### src/rtl/interrupt_coalesce_ctrl.sv
// interrupt_coalesce_ctrl
//   Collects NUM_SRC interrupt sources into sticky pending flags and raises
//   a single aggregated irq. irq fires once enough flags are pending or a
//   coalescing timer expires. It then stays high until every flag is cleared.
//
// Ports
//   CLK      single clock, rising edge
//   RST      asynchronous active-high reset
//   src      raw interrupt sources (synchronous to CLK)
//   mode     per-source detect mode, 2 bits each: 00 level, 01 rising,
//            10 falling, 11 both edges
//   enable   per-source enable mask (disabled flags clear on the next edge)
//   clear    write-1-to-clear pulse per flag (wins over set and events)
//   set      software-set pulse per flag
//   thresh   pending-count threshold for irq (0 behaves as 1)
//   timeout  coalescing timeout in cycles, 0 disables the timer
//   flags    registered pending flags
//   irq      registered aggregated interrupt request
//   irq_id   index of the lowest-numbered set flag (0 when none)
module interrupt_coalesce_ctrl #(
  parameter int NUM_SRC = 8,
  parameter int TMR_W   = 8
) (
  input  logic                         CLK,
  input  logic                         RST,
  input  logic [NUM_SRC-1:0]           src,
  input  logic [2*NUM_SRC-1:0]         mode,
  input  logic [NUM_SRC-1:0]           enable,
  input  logic [NUM_SRC-1:0]           clear,
  input  logic [NUM_SRC-1:0]           set,
  input  logic [$clog2(NUM_SRC+1)-1:0] thresh,
  input  logic [TMR_W-1:0]             timeout,
  output logic [NUM_SRC-1:0]           flags,
  output logic                         irq,
  output logic [$clog2(NUM_SRC)-1:0]   irq_id
);

  localparam int CNT_W = $clog2(NUM_SRC+1);
  localparam int ID_W  = $clog2(NUM_SRC);

  typedef enum logic [1:0] {
    MODE_LEVEL = 2'b00,
    MODE_RISE  = 2'b01,
    MODE_FALL  = 2'b10,
    MODE_BOTH  = 2'b11
  } mode_e;

  logic [NUM_SRC-1:0] src_q;
  logic [NUM_SRC-1:0] ev;
  logic [NUM_SRC-1:0] flag_n;
  logic [CNT_W-1:0]   pend_cnt;
  logic [CNT_W-1:0]   eff_thresh;
  logic [TMR_W-1:0]   tmr;
  logic [TMR_W-1:0]   tmr_n;
  logic [TMR_W:0]     tmr_inc;
  logic               tmo_hit;
  logic               irq_n;
  logic               id_found;

  // Event detection against the previous-cycle sample.
  always_comb begin
    ev = '0;
    for (int unsigned i = 0; i < NUM_SRC; i++) begin
      case (mode_e'(mode[2*i +: 2]))
        MODE_LEVEL: ev[i] = src[i];
        MODE_RISE:  ev[i] = src[i] & ~src_q[i];
        MODE_FALL:  ev[i] = ~src[i] & src_q[i];
        MODE_BOTH:  ev[i] = src[i] ^ src_q[i];
      endcase
    end
  end

  // Clear dominates; enable masks the whole result.
  assign flag_n = enable & ~clear & (flags | ev | set);

  always_comb begin
    pend_cnt = '0;
    for (int unsigned i = 0; i < NUM_SRC; i++) begin
      pend_cnt = pend_cnt + CNT_W'(flag_n[i]);
    end
  end

  assign eff_thresh = (thresh == '0) ? CNT_W'(1) : thresh;

  // One extra bit so a saturated timer still compares as expired.
  assign tmr_inc = {1'b0, tmr} + (TMR_W+1)'(1);
  assign tmo_hit = (timeout != '0) && (tmr_inc >= {1'b0, timeout});

  always_comb begin
    irq_n = 1'b0;
    if (flag_n == '0) begin
      irq_n = 1'b0;
    end else if (irq) begin
      irq_n = 1'b1;
    end else if (pend_cnt >= eff_thresh) begin
      irq_n = 1'b1;
    end else if (tmo_hit) begin
      irq_n = 1'b1;
    end
  end

  always_comb begin
    tmr_n = tmr;
    if ((flag_n == '0) || irq_n) begin
      tmr_n = '0;
    end else if (tmr != '1) begin
      tmr_n = tmr + TMR_W'(1);
    end
  end

  always_ff @(posedge CLK or posedge RST) begin
    if (RST) begin
      src_q <= '0;
      flags <= '0;
      irq   <= 1'b0;
      tmr   <= '0;
    end else begin
      src_q <= src;
      flags <= flag_n;
      irq   <= irq_n;
      tmr   <= tmr_n;
    end
  end

  // Lowest index wins.
  always_comb begin
    irq_id   = '0;
    id_found = 1'b0;
    for (int unsigned i = 0; i < NUM_SRC; i++) begin
      if (flags[i] && !id_found) begin
        irq_id   = ID_W'(i);
        id_found = 1'b1;
      end
    end
  end

endmodule

### config.mk
export PLATFORM = asap7
export DESIGN_NAME = interrupt_coalesce_ctrl
export DESIGN_NICKNAME = d
export VERILOG_FILES = /design/src/rtl/interrupt_coalesce_ctrl.sv
export SDC_FILE = /design/constraint.sdc
export NUM_CORES = 1
export LEC_CHECK = 0
export CAP_MARGIN = 20
export CORE_AREA = 1 1 8.2 8.4
export CORNER = TC
export CTS_CLUSTER_SIZE = 20
export DETAILED_ROUTE_END_ITERATION = 6
export DIE_AREA = 0 0 9.2 9.4
export DONT_BUFFER_PORTS = 1
export PLACE_DENSITY = 0.77
export RECOVER_POWER = 25
export SLEW_MARGIN = 20
export SYNTH_ARGS = -nofsm -noshare
export SYNTH_HDL_FRONTEND = slang
export SYNTH_SLANG_ARGS = --single-unit
### constraint.sdc
# times in ps, capacitances in fF
create_clock -name CLK -period 600 [get_ports CLK]
set_input_delay 90 -clock CLK [delete_from_list [all_inputs] [get_ports CLK]]
set_output_delay 90 -clock CLK [all_outputs]
set_load 0.5 [all_outputs]
Yosys cells after proc, flatten, opt, wreduce, memory -nomap -nowiden
Index checks and enable logic that the tools add are counted.

storage, ports and cells
  input port bits = 62
  bits in registers = 25
  output and inout port bits = 12
  logic and storage cells = 142

cells by class
  muxes and demuxes = 29
  bitwise logic cells = 45
  reductions and logical operators = 28
  magnitude comparators = 2
  $add $sub $neg = 9
  equal/unequal tests = 25

operator list
  operator             count
  $eq 2x2->1 const B   16
  $pmux 1 s4           8
  $mux 3               6
  $add 4x1->4          4
  $and 1x1->1          16
  $and 8x8->8          2
  $eq 2x1->1 const B   8
  $logic_not 2->1      8
  $mux 8               2
  $not 1->1            16
  $or 8x8->8           2
  $mux 1               12
  $add 8x1->9 const B  1
  $ge 9x8->1           1
  $add 8x1->8 const B  1
  $logic_and 1x1->1    8
  $logic_not 8->1      1
  $ne 8x8->1 const B   1
  $not 8->8            1
  $reduce_bool 8->1    1
  $xor 1x1->1          8
  $logic_not 1->1      7
  $add 3x1->4          1
  $ge 4x4->1           1
  other kinds (6)      6

Depth between registers and ports, before layout
Gate-level depths: netlist (run 1).

  depth after elaboration = 22
  mapped depth = 15
  depth with buffers taken out = 14

Worst setup path before layout (run 1)
OpenSTA, ideal clock, no wires.

  path kind = input port to flip-flop
  from = input port mode[0]
  to = register tmr[0]
  buffers on the path = 1
  setup time = 23.0 ps
  stages = 15
  slack = -33.7 ps
  data required time = 577.0 ps
  arrival time = 610.7 ps
  cells stage by stage = INVx1 -> NAND2x1 -> OA211x2 -> OA211x2 -> BUFx2 -> FAx1 -> INVx1 -> FAx1 -> FAx1 -> AND3x1 -> OA31x2 -> AO21x1 -> AND5x1 -> AOI221x1 -> AND4x2

on the way
  longest elaborated chain between the ends = 18
  elaborated cells on any way between the ends = 23
  those cells by class = add/sub: 7; order compare: 1; eq/ne: 3; mux: 5; bitwise: 3; reduce/logical: 4

ends and longest elaborated chain
  what                                         RTL line  text
  start, declared                              27        input logic [2*NUM_SRC-1:0] mode,
  $eq 2x2->1 (tied with other cells)           64        case (mode_e'(mode[2*i +: 2]))
  $pmux 1 s4 (*)                               64
  $or 8x8->8 (*) (2 in a row)                  74        assign flag_n = enable & ~clear & (flags | ev | set);
  $and 8x8->8 (*)                              74
  named net flag_n[0]                          50        logic [NUM_SRC-1:0] flag_n;
  $add 1x1->2                                  79        pend_cnt = pend_cnt + CNT_W'(flag_n[i]);
  $add 2x1->3                                  79
  $add 3x1->4                                  79
  $add 4x1->4 (4 in a row)                     79
  $ge 4x4->1                                   95        end else if (pend_cnt >= eff_thresh) begin
  $mux 1                                       95
  $mux 1                                       93        end else if (irq) begin
  $mux 1                                       91        if (flag_n == '0) begin
  $logic_or 1x1->1 (*)                         104       if ((flag_n == '0) || irq_n) begin
  $mux 8 or $reduce_bool 2->1 (tied branches)  --
  end signal, assigned                         121       tmr <= tmr_n;
  end, declared                                53        logic [TMR_W-1:0] tmr;

The timed path passes the listed nets; every way through them passes the cells marked *.
A chain may end at the register's enable or synchronous reset.

Worst setup path after layout (run 1)
  from = register src_q[1]
  to = register tmr[2]

on the way
  longest elaborated chain between the ends = 19
  elaborated cells on any way between the ends = 23
  those cells by class = add/sub: 7; order compare: 1; mux: 5; bitwise: 7; reduce/logical: 3

ends and longest elaborated chain
  what                                         RTL line  text
  start, declared                              48        logic [NUM_SRC-1:0] src_q;
  start signal, assigned                       118       src_q <= src;
  $not 1->1                                    66        MODE_RISE: ev[i] = src[i] & ~src_q[i];
  $and 1x1->1                                  66
  $pmux 1 s4 (*)                               64
  $or 8x8->8 (*) (2 in a row)                  74
  $and 8x8->8 (*)                              74
  $add 1x1->2                                  79
  $add 2x1->3                                  79
  $add 3x1->4                                  79
  $add 4x1->4 (4 in a row)                     79
  $ge 4x4->1                                   95
  $mux 1                                       95
  $mux 1                                       93
  $mux 1                                       91
  $logic_or 1x1->1 (*)                         104
  $mux 8 or $reduce_bool 2->1 (tied branches)  --

Every way passes the cells marked *; elsewhere a longest branch is shown, timed or not.

==> flow_summary.json, run 1 <==
{
  "grt_use_m3_pct": 15.6,
  "io_buffers": 0,
  "place.gp.congestion": 0.533,
  "m2_length_um": 155,
  "crit_arrival_ps": 617,
  "cts_buffers": 3,
  "power-per-cell-area_nw_per_um2": 3800,
  "max_slew_margin_pct": 34.8,
  "dr_wl_m4_um": 77,
  "drc": 0,
  "ant_nets": 0,
  "cts_resized": 0,
  "synth_comb_area_leader": "simple AND/OR/NAND/NOR gates",
  "utilization_pct": 61.7,
  "outcome": "finished, final reports clean",
  "wl_um": 522,
  "num_vias": 2075,
  "grt_overflow": 0,
  "ys.warnings.count": 1,
  "design_area_um2": 32.0,
  "p_leak_nw": 21.7,
  "postCtsHoldBufs": 0,
  "start_util_pct": 55.3,
  "setup_viol": 0,
  "grt_max_degree": 26,
  "holdWs_ps": 10.8,
  "grt.busiest_layer": "M3",
  "power_mw": 0.122,
  "detailed_place_hpwl_um": 454,
  "yosysSeqAreaShare_pct": 33.0,
  "clk_pin_slew_ps": 46,
  "crit_path_end_kind": "flop",
  "syn-cell-area_um2": 28.7,
  "dieArea_um2": 86.5,
  "syn_area_per_cell_um2": 0.122,
  "cap_violations": 0,
  "hp-class": "in -> reg",
  "drt_iter0_drc": 40,
  "critPathRequiredTime_ps": 634,
  "finClkSkew_ps": 6.43,
  "crit_path_max_fanout": 9,
  "wl_per_cell_um": 1.64,
  "ir_drop_uv": 1200,
  "final-hold-violation-count": 0,
  "cp-start-kind": "flop",
  "setup_ws_ps": 17.1,
  "htree_levels": 1,
  "fin_nets": 330,
  "synthToLayoutAreaGrowth_pct": 11.6,
  "crit_type": "reg -> reg",
  "clock_path_buffers": 2,
  "drive_above_1_share_pct": 31.4,
  "die_y_um": 9.40,
  "synthAdderAreaFrac_pct": 2.64,
  "grt_pass1_wl_um": 848,
  "netlist_instances": 235,
  "fp.dieW_um": 9.20,
  "rows": 27,
  "fin_crit_sh_pct": 97.2,
  "dpl_cell_area_um2": 31.3,
  "synth_compound_area_share_pct": 24.4,
  "cts-root-buf": "BUFx2",
  "via_per_inst": 6.53,
  "clock_sinks": 25,
  "antenna_cells": 0,
  "coreArea_um2": 52.0,
  "grt_use_m2_pct": 13.4,
  "tightest_slew_ps": 209,
  "wl_m3_um": 241,
  "drtPass1Iterations": 4,
  "grtUsagem4_pct": 4.15,
  "finalCriticalPeriod_ps": 583,
  "synth-seq-cells": 25,
  "yosys.area_share.simple_pct": 25.7,
  "grt_pass1_vias": 2053,
  "place_worst_setup_slack_ps": -37.8,
  "max_freq_mhz": 1720,
  "synth_xor_area_share_pct": 2.79,
  "report.final.slew_viol_count": 0,
  "cts_tree": "built",
  "rsz0062_at_grt": "true",
  "pin_count": 74,
  "clk-insertion-delay-late_ps": 52,
  "gr-usage-all-layers_pct": 7.47,
  "ys_types": 35
}
## cell usage after synthesis
library cell  instances  area share [%]
NAND3x1               1            0.56
DFFASRHQNx1          25              33
AND3x1                9             2.7
BUFx2                 5             1.3
OA21x2                5             1.8
OR4x1                 2            0.71
OA22x2                2             1.0
AOI22x1               1            0.51
TIEHIx1               1            0.15
AND4x1                1            0.36
AO22x1                2            0.91
AND2x2                9             2.7
FAx1                  3             2.1
OA222x2               1            0.61
AO21x1               13             4.0
MAJx3                 1            0.51
NAND2x1              18             5.5
AND5x1                2            0.81
AND4x2                8             3.2
OR5x1                 2            0.81
AOI221x1              1            0.71
OA31x2                5             3.8
AO221x1               1            0.51
BUFx6f                3             1.5
OR3x1                10             3.0
NOR2x1                6             1.8
AO32x1                2            0.81
XNOR2x2               3             1.7
OA211x2              16             6.5
AOI21x1               3             1.2
XOR2x2                2             1.1
INVx1                55             8.4
INVx2                 1            0.20
OAI21x1               5             2.0
OR2x2                11             3.4
## path summary, 6_finish.rpt
check | startpoint | slack (ps) | depth (start not counted) | end
setup / recovery | src_q[1] | 17 | 15 | tmr[2]
hold / removal | src[1] | 11 | 0 | src_q[1]
setup reg to reg | src_q[1] | 17 | 15 | tmr[2]
hold reg to reg | tmr[7] | 87 | 2 | tmr[6]
max in group asynchronous | RST | 496 | 1 | src_q[2]
min in group asynchronous | RST | 64 | 1 | src_q[1]
## metrics by stage
stage | setup TNS (ps) | instances
final | 0 | 318
after global routing | -45.9 | 318
after CTS | 0 | 315
after detailed placement | -331 | 309
after global placement | -134 | 309
after floorplan | -186 | 259
## layout by cell type (no fill, tap or decap), types with 2 or more instances in the layout
cell,instances
BUFx2,3
OR5x1,2
BUFx3,8
OA22x2,2
NAND2x1,17
AO32x1,2
XOR2x2,2
AOI21x1,3
AND2x2,9
AND5x1,2
INVx4,2
OR2x2,11
AO21x1,13
OAI21x1,5
NOR2x1,6
TIEHIx1,25
AND4x2,8
AO22x1,2
XNOR2x2,3
DFFASRHQNx1,25
OA21x2,5
OR4x1,2
OR3x1,10
OA31x2,5
OA211x2,16
INVx2,2
AND3x1,9
FAx1,3
INVx1,50
## registers in the layout (all words and copies together) (netlist names)
signal and flops:
irq 1, flags 8, src_q 8, tmr 8
## kinds of logic (layout without fill, tap and decap cells)
family                     Yosys count  count (layout)
xor gates and xnor gates             5               5
DFF                                 25              25
adders and majority gates            4               4
and+or+nand+nor                     79              79
other                                1              25
AOI/OAI and AO/OA                   57              57
buffers and inverters               64              69
## report_power, final
group | total [mW] | switching [mW] | internal, mW
registers | 0.0476 | 0.00634 | 0.0413
logic | 0.0526 | 0.0239 | 0.0287
clock network | 0.0215 | 0.0155 | 0.00605
total | 0.122 | 0.0457 | 0.0761
## routing by layer
| layer | up-vias | share of wire (%) |
|---|---|---|
| M1 | 815 | - |
| M7 | - | 0 |
| M5 | 0 | 9.0 |
| M6 | 0 | 0 |
| M4 | 41 | 15 |
| M2 | 1059 | 30 |
| M3 | 160 | 46 |
## final cells by class
cell class / count / area [µm²]
flip-flops and latches: 25 / 9.48
fillers: 283 / 19.9
clock inverters: 1 / 0.0875
clock buffers: 3 / 0.219
inverters: 56 / 2.76
multi-input cells: 145 / 16.0
tie cells: 25 / 1.09
well taps: 54 / 1.57
repair buffers: 9 / 0.846
## what timing repair did
item | 4_1_cts | 5_1_grt
setup buffers | 2 | 3
gates cloned | 0 | 0
setup endpoints to repair | 9 | 9
pin swaps | 1 | 4
## worst max-delay path, stage by stage, from the launching register on
cell,delay [ps]
DFFASRHQNx1,69
INVx1,11
AND3x1,16
OR3x1,27
OA211x2,38
FAx1,51
INVx1,19
FAx1,72
FAx1,69
AND3x1,27
OA31x2,38
AO21x1,27
AND5x1,23
AOI221x1,18
BUFx6f,24
AND4x2,34
Power figures use the tool's default switching activity.
==> run 2, diff against run 1 <==
REMOVE_ABC_BUFFERS = 1   (was default)
==> flow_summary.json, run 2 (synthesis results as in run 1) <==
{
  "r2r-end": "tmr[7]",
  "fp.dieW_um": 9.20,
  "grt_overflow": 0,
  "cts_tree": "built",
  "grt_max_degree": 26,
  "m2_length_um": 163,
  "internal_power_mw": 0.0781,
  "outcome": "finished, final reports clean",
  "crit_path_max_fanout": 9,
  "critPathRequiredTime_ps": 634,
  "drive_above_1_share_pct": 29.4,
  "crit_type": "reg -> reg",
  "clock_path_buffers": 2,
  "rows": 27,
  "drt_iter0_drc": 50,
  "grt_pass1_wl_um": 869,
  "synthToLayoutAreaGrowth_pct": 10.6,
  "power_mw": 0.123,
  "r2r_start": "src_q[1]",
  "fin_crit_sh_pct": 99.0,
  "power-per-cell-area_nw_per_um2": 3880,
  "final-hold-violation-count": 0,
  "crit_path_end_kind": "flop",
  "utilization_pct": 61.1,
  "finalCriticalPeriod_ps": 594,
  "ant_nets": 0,
  "design_area_um2": 31.8,
  "report.final.slew_viol_count": 0,
  "die_y_um": 9.40,
  "grt_pass1_vias": 2101,
  "worst_hold_path.endpoint": "src_q[4]",
  "pwr-share-comb_pct": 44.2,
  "drc": 0,
  "detailed_place_hpwl_um": 456,
  "cap_violations": 0,
  "cts_buffers": 3,
  "rsz0062_at_grt": "true",
  "largestRegisters": "flags x8, src_q x8, tmr x8",
  "place_worst_setup_slack_ps": -18.3,
  "finClkSkew_ps": 4.69,
  "fin_nets": 331,
  "clkPwrFrac_pct": 17.1,
  "dpl_cell_area_um2": 31.0,
  "antenna_cells": 0,
  "setup_viol": 0,
  "setup_ws_ps": 5.83,
  "layout_common_cells": "INVx1, DFFASRHQNx1, TIEHIx1",
  "clk_pin_slew_ps": 40,
  "ir_drop_uv": 1140,
  "via_per_inst": 6.57,
  "place.gp.congestion": 0.528,
  "wl_um": 533,
  "whs_path_depth": 0,
  "start_util_pct": 55.3,
  "clock_sinks": 25,
  "p_sw_mw": 0.0450,
  "num_vias": 2095,
  "sw_frac_of_total_pct": 36.5,
  "wl_m3_um": 253,
  "pin_count": 74,
  "max_slew_margin_pct": 34.0,
  "crit_arrival_ps": 628,
  "r2r_cells": 15,
  "htree_levels": 1,
  "io_buffers": 0,
  "clk-insertion-delay-late_ps": 50,
  "r2r_slack_ps": 6,
  "gr-usage-all-layers_pct": 7.61,
  "p_leak_nw": 21.2,
  "coreArea_um2": 52.0,
  "crit_path_start": "src_q[1]",
  "dr_wl_m4_um": 71,
  "hp-class": "in -> reg",
  "final_common_cell": "INVx1",
  "dieArea_um2": 86.5,
  "cts-root-buf": "BUFx2",
  "max_freq_mhz": 1680,
  "seq_power_share_pct": 38.7,
  "drtPass1Iterations": 3,
  "cp-start-kind": "flop",
  "tightest_slew_ps": 211,
  "wl_per_cell_um": 1.67,
  "hold_start": "src[4]"
}
## run 2: cell count changes in the layout (fill, tap and decap cells not counted), sizes merged
cell | previous run | this run
INV | 57 | 56
BUF | 12 | 14
## run 2: stage by stage
step	std cells	hold slack, ps	TNS [ps]
finish	319	14.3	0
detailed placement	310	79.7	-149
global route	319	9.58	-168
global placement	310	79.7	-60.7
CTS	314	13.4	0
floorplan	251	79.6	-156
## run 2: how the worst max path moves through the flow
stage	to	slack, ps	cells after the start
finish	tmr[7]	6	15
global route	tmr[7]	-20	15
CTS	tmr[7]	12	15
detailed placement	tmr[7]	-18	15
global placement	tmr[7]	-8	15
floorplan	tmr[0]	-18	14
## run 2: layer usage
layer	global-route usage, %	vias to the layer above	share of wire, %
M1	-	817	-
M2	13.6	1090	31
M3	15.7	142	47
M4	4.29	46	13
M5	3.78	0	8.3
M6	0	0	0
M7	0	-	0
## run 2: power groups by stage
| stage | clock, mW | combinational [mW] | sequential [mW] |
|---|---|---|---|
| after CTS | 0.0216 | 0.0525 | 0.0478 |
| after global routing | 0.0229 | 0.0572 | 0.0482 |
| after floorplan | 0 | 0.0440 | 0.0481 |
| after global placement | 0 | 0.0519 | 0.0490 |
| after detailed placement | 0 | 0.0524 | 0.0491 |
| final | 0.0211 | 0.0544 | 0.0477 |
## run 2: worst max-delay path, stage by stage, from the launching register on
cell and delay [ps]:
DFFASRHQNx1 67, INVx1 11, AND3x1 16, OR3x1 28, OA211x2 39, FAx1 61, INVx1 20, FAx1 66
FAx1 78, AND3x1 24, OA31x2 38, AO21x1 26, AND5x1 24, AOI221x1 18, BUFx6f 25, AND4x2 34
## run 2: repair_timing
action	CTS	global route
endpoints found under the setup margin	0	9
endpoints found under the hold margin	0	0
hold buffers	0	0
setup buffers	0	5
gates resized for setup	0	0
## run 2: layout make-up
class                   instances  area, µm²
tie cells                      25       1.09
clock buffers                   4      0.292
well taps                      54       1.57
fillers                       304       20.2
flip-flops and latches         25       9.48
repair buffers                 10      0.933
inverters                      56       2.46
multi-input cells             145       15.9
==> run 3, diff against run 2 <==
BUFFER_PORTS_ARGS = -buffer_cell BUFx4_ASAP7_75t_R   (was default)
CORE_AREA = 1 1 9 9.2   (was 1 1 8.2 8.4)
DIE_AREA = 0 0 10 10.2   (was 0 0 9.2 9.4)
DONT_BUFFER_PORTS = default   (was 1)
PLACE_DENSITY = 0.76   (was 0.77)
==> flow_summary.json, run 3 (synthesis results as in run 1) <==
{
  "outcome": "finished, final reports clean",
  "cp.depth": 15,
  "ir_drop_uv": 1250,
  "max_slew_margin_pct": 35.8,
  "critPathMostFrequentCell": "FAx1",
  "cts-root-buf": "BUFx2",
  "largestRegisters": "flags x8, src_q x8, tmr x8",
  "cpPeakStageDelay_ps": 80,
  "coreArea_um2": 64.3,
  "finClkSkew_ps": 5.32,
  "detailed_place_hpwl_um": 488,
  "crit_type": "reg -> reg",
  "fp.dieW_um": 10,
  "crit_path_max_fanout": 9,
  "start_util_pct": 44.7,
  "path_cells": "INVx1 -> AND3x1 -> OR3x1 -> OA211x2 -> FAx1 -> INVx1 -> FAx1 -> FAx1 -> AND3x1 -> OA31x2 -> AO21x1 -> AND5x1 -> AOI221x1 -> BUFx6f -> AND4x2",
  "drive_above_1_share_pct": 44.0,
  "via_per_inst": 5.86,
  "power_mw": 0.139,
  "grt_pass1_vias": 2400,
  "ant_nets": 0,
  "critPathRequiredTime_ps": 635,
  "die_y_um": 10.2,
  "fin_crit_sh_pct": 99.1,
  "num_vias": 2309,
  "cap_violations": 0,
  "tightest_slew_ps": 206,
  "final_common_cell": "BUFx4",
  "critical_path.top_delay_family": "adder cells",
  "synthToLayoutAreaGrowth_pct": 36.0,
  "clock_path_buffers": 2,
  "clk_pin_slew_ps": 44,
  "cp-start-kind": "flop",
  "hp-class": "in -> reg",
  "final-hold-violation-count": 0,
  "whs_path_depth": 1,
  "clock_sinks": 25,
  "layout_common_cells": "BUFx4, INVx1, DFFASRHQNx1, TIEHIx1, NAND2x1",
  "grt_pass1_wl_um": 923,
  "setup_viol": 0,
  "cts_buffers": 3,
  "rows": 30,
  "crit_path_end_kind": "flop",
  "finalCriticalPeriod_ps": 595,
  "drc": 0,
  "holdWs_ps": 39.7,
  "rsz0062_at_grt": "true",
  "cts_tree": "built",
  "cts_resized": 0,
  "slowest_stage": "FAx1",
  "power-per-cell-area_nw_per_um2": 3560,
  "drtPass1Iterations": 2,
  "clk-insertion-delay-late_ps": 51,
  "place.gp.congestion": 0.503,
  "gr-usage-all-layers_pct": 6.82,
  "pin_count": 74,
  "r2r_slack_ps": 5,
  "r2r_cells": 15,
  "htree_levels": 1,
  "drt_iter0_drc": 71,
  "fin_nets": 400,
  "report.final.slew_viol_count": 0,
  "p_leak_nw": 29.7,
  "grt_max_degree": 26,
  "wl_per_cell_um": 1.38,
  "io_buffers": 73,
  "dieArea_um2": 102,
  "antenna_cells": 0,
  "grt_overflow": 0,
  "cp_num_buf_inv": 3,
  "max_freq_mhz": 1680,
  "postCtsHoldBufs": 0,
  "crit_arrival_ps": 629,
  "wl_um": 544
}
run 3: stage by stage:
stage | TNS, ps | util, % | instance area, µm² | setup slack, ps | instances
2_1_floorplan | -156 | - | 29.0 | -18.1 | 251
3_3_place_gp | -306 | 60.1 | 38.7 | -35.1 | 389
3_5_place_dp | -420 | 60.1 | 38.7 | -48.1 | 389
4_1_cts | 0 | 60.6 | 39.0 | 2.98 | 393
5_1_grt | -147 | 60.7 | 39.1 | -20.9 | 394
6_report | 0 | 60.7 | 39.1 | 5.28 | 394
run 3: final cells by class:
type | instances | area (µm²)
fill | 353 | 25.2
multi-input combinational | 145 | 15.9
sequential | 25 | 9.48
timing repair buffer | 79 | 8.03
inverter | 56 | 2.46
tap | 60 | 1.75
tie | 25 | 1.09
clock buffer | 3 | 0.219
clock inverter | 1 | 0.0875
run 3: worst paths after layout:
kind,start,end
hold reg to reg,tmr[7],tmr[3]
setup / recovery,src_q[0],tmr[7]
min in group asynchronous,RST,src_q[0]
hold / removal,src[0],src_q[0]
max in group asynchronous,RST,flags[7]
setup reg to reg,src_q[0],tmr[7]
run 3: layer usage:
metal	part of all wire [%]	wire length [µm]	vias to the layer above	global-route usage, %
M7	0	0	-	0
M6	0	0	0	0
M5	5.0	27	0	1.84
M4	9.0	49	36	3.00
M3	51	275	120	15.1
M2	35	191	1198	13.0
M1	-	-	955	-
run 3: worst register-to-register path, stage by stage, from the launching register on:
cell and delay [ps]:
DFFASRHQNx1 68, INVx1 11, AND3x1 16, OR3x1 28, OA211x2 38, FAx1 58
INVx1 19, FAx1 70, FAx1 80, AND3x1 24, OA31x2 38, AO21x1 27
AND5x1 24, AOI221x1 18, BUFx6f 24, AND4x2 34
run 3: power by group:
group | total [mW] | internal [mW] | switching [mW]
registers | 0.0476 | 0.0413 | 0.00634
logic | 0.0698 | 0.0417 | 0.0280
clock network | 0.0215 | 0.00605 | 0.0154
total | 0.139 | 0.0891 | 0.0498
run 3: timing repair:
action	in CTS	in global routing
endpoints found under the hold margin	0	0
endpoints found under the setup margin	0	9
setup buffers	0	1
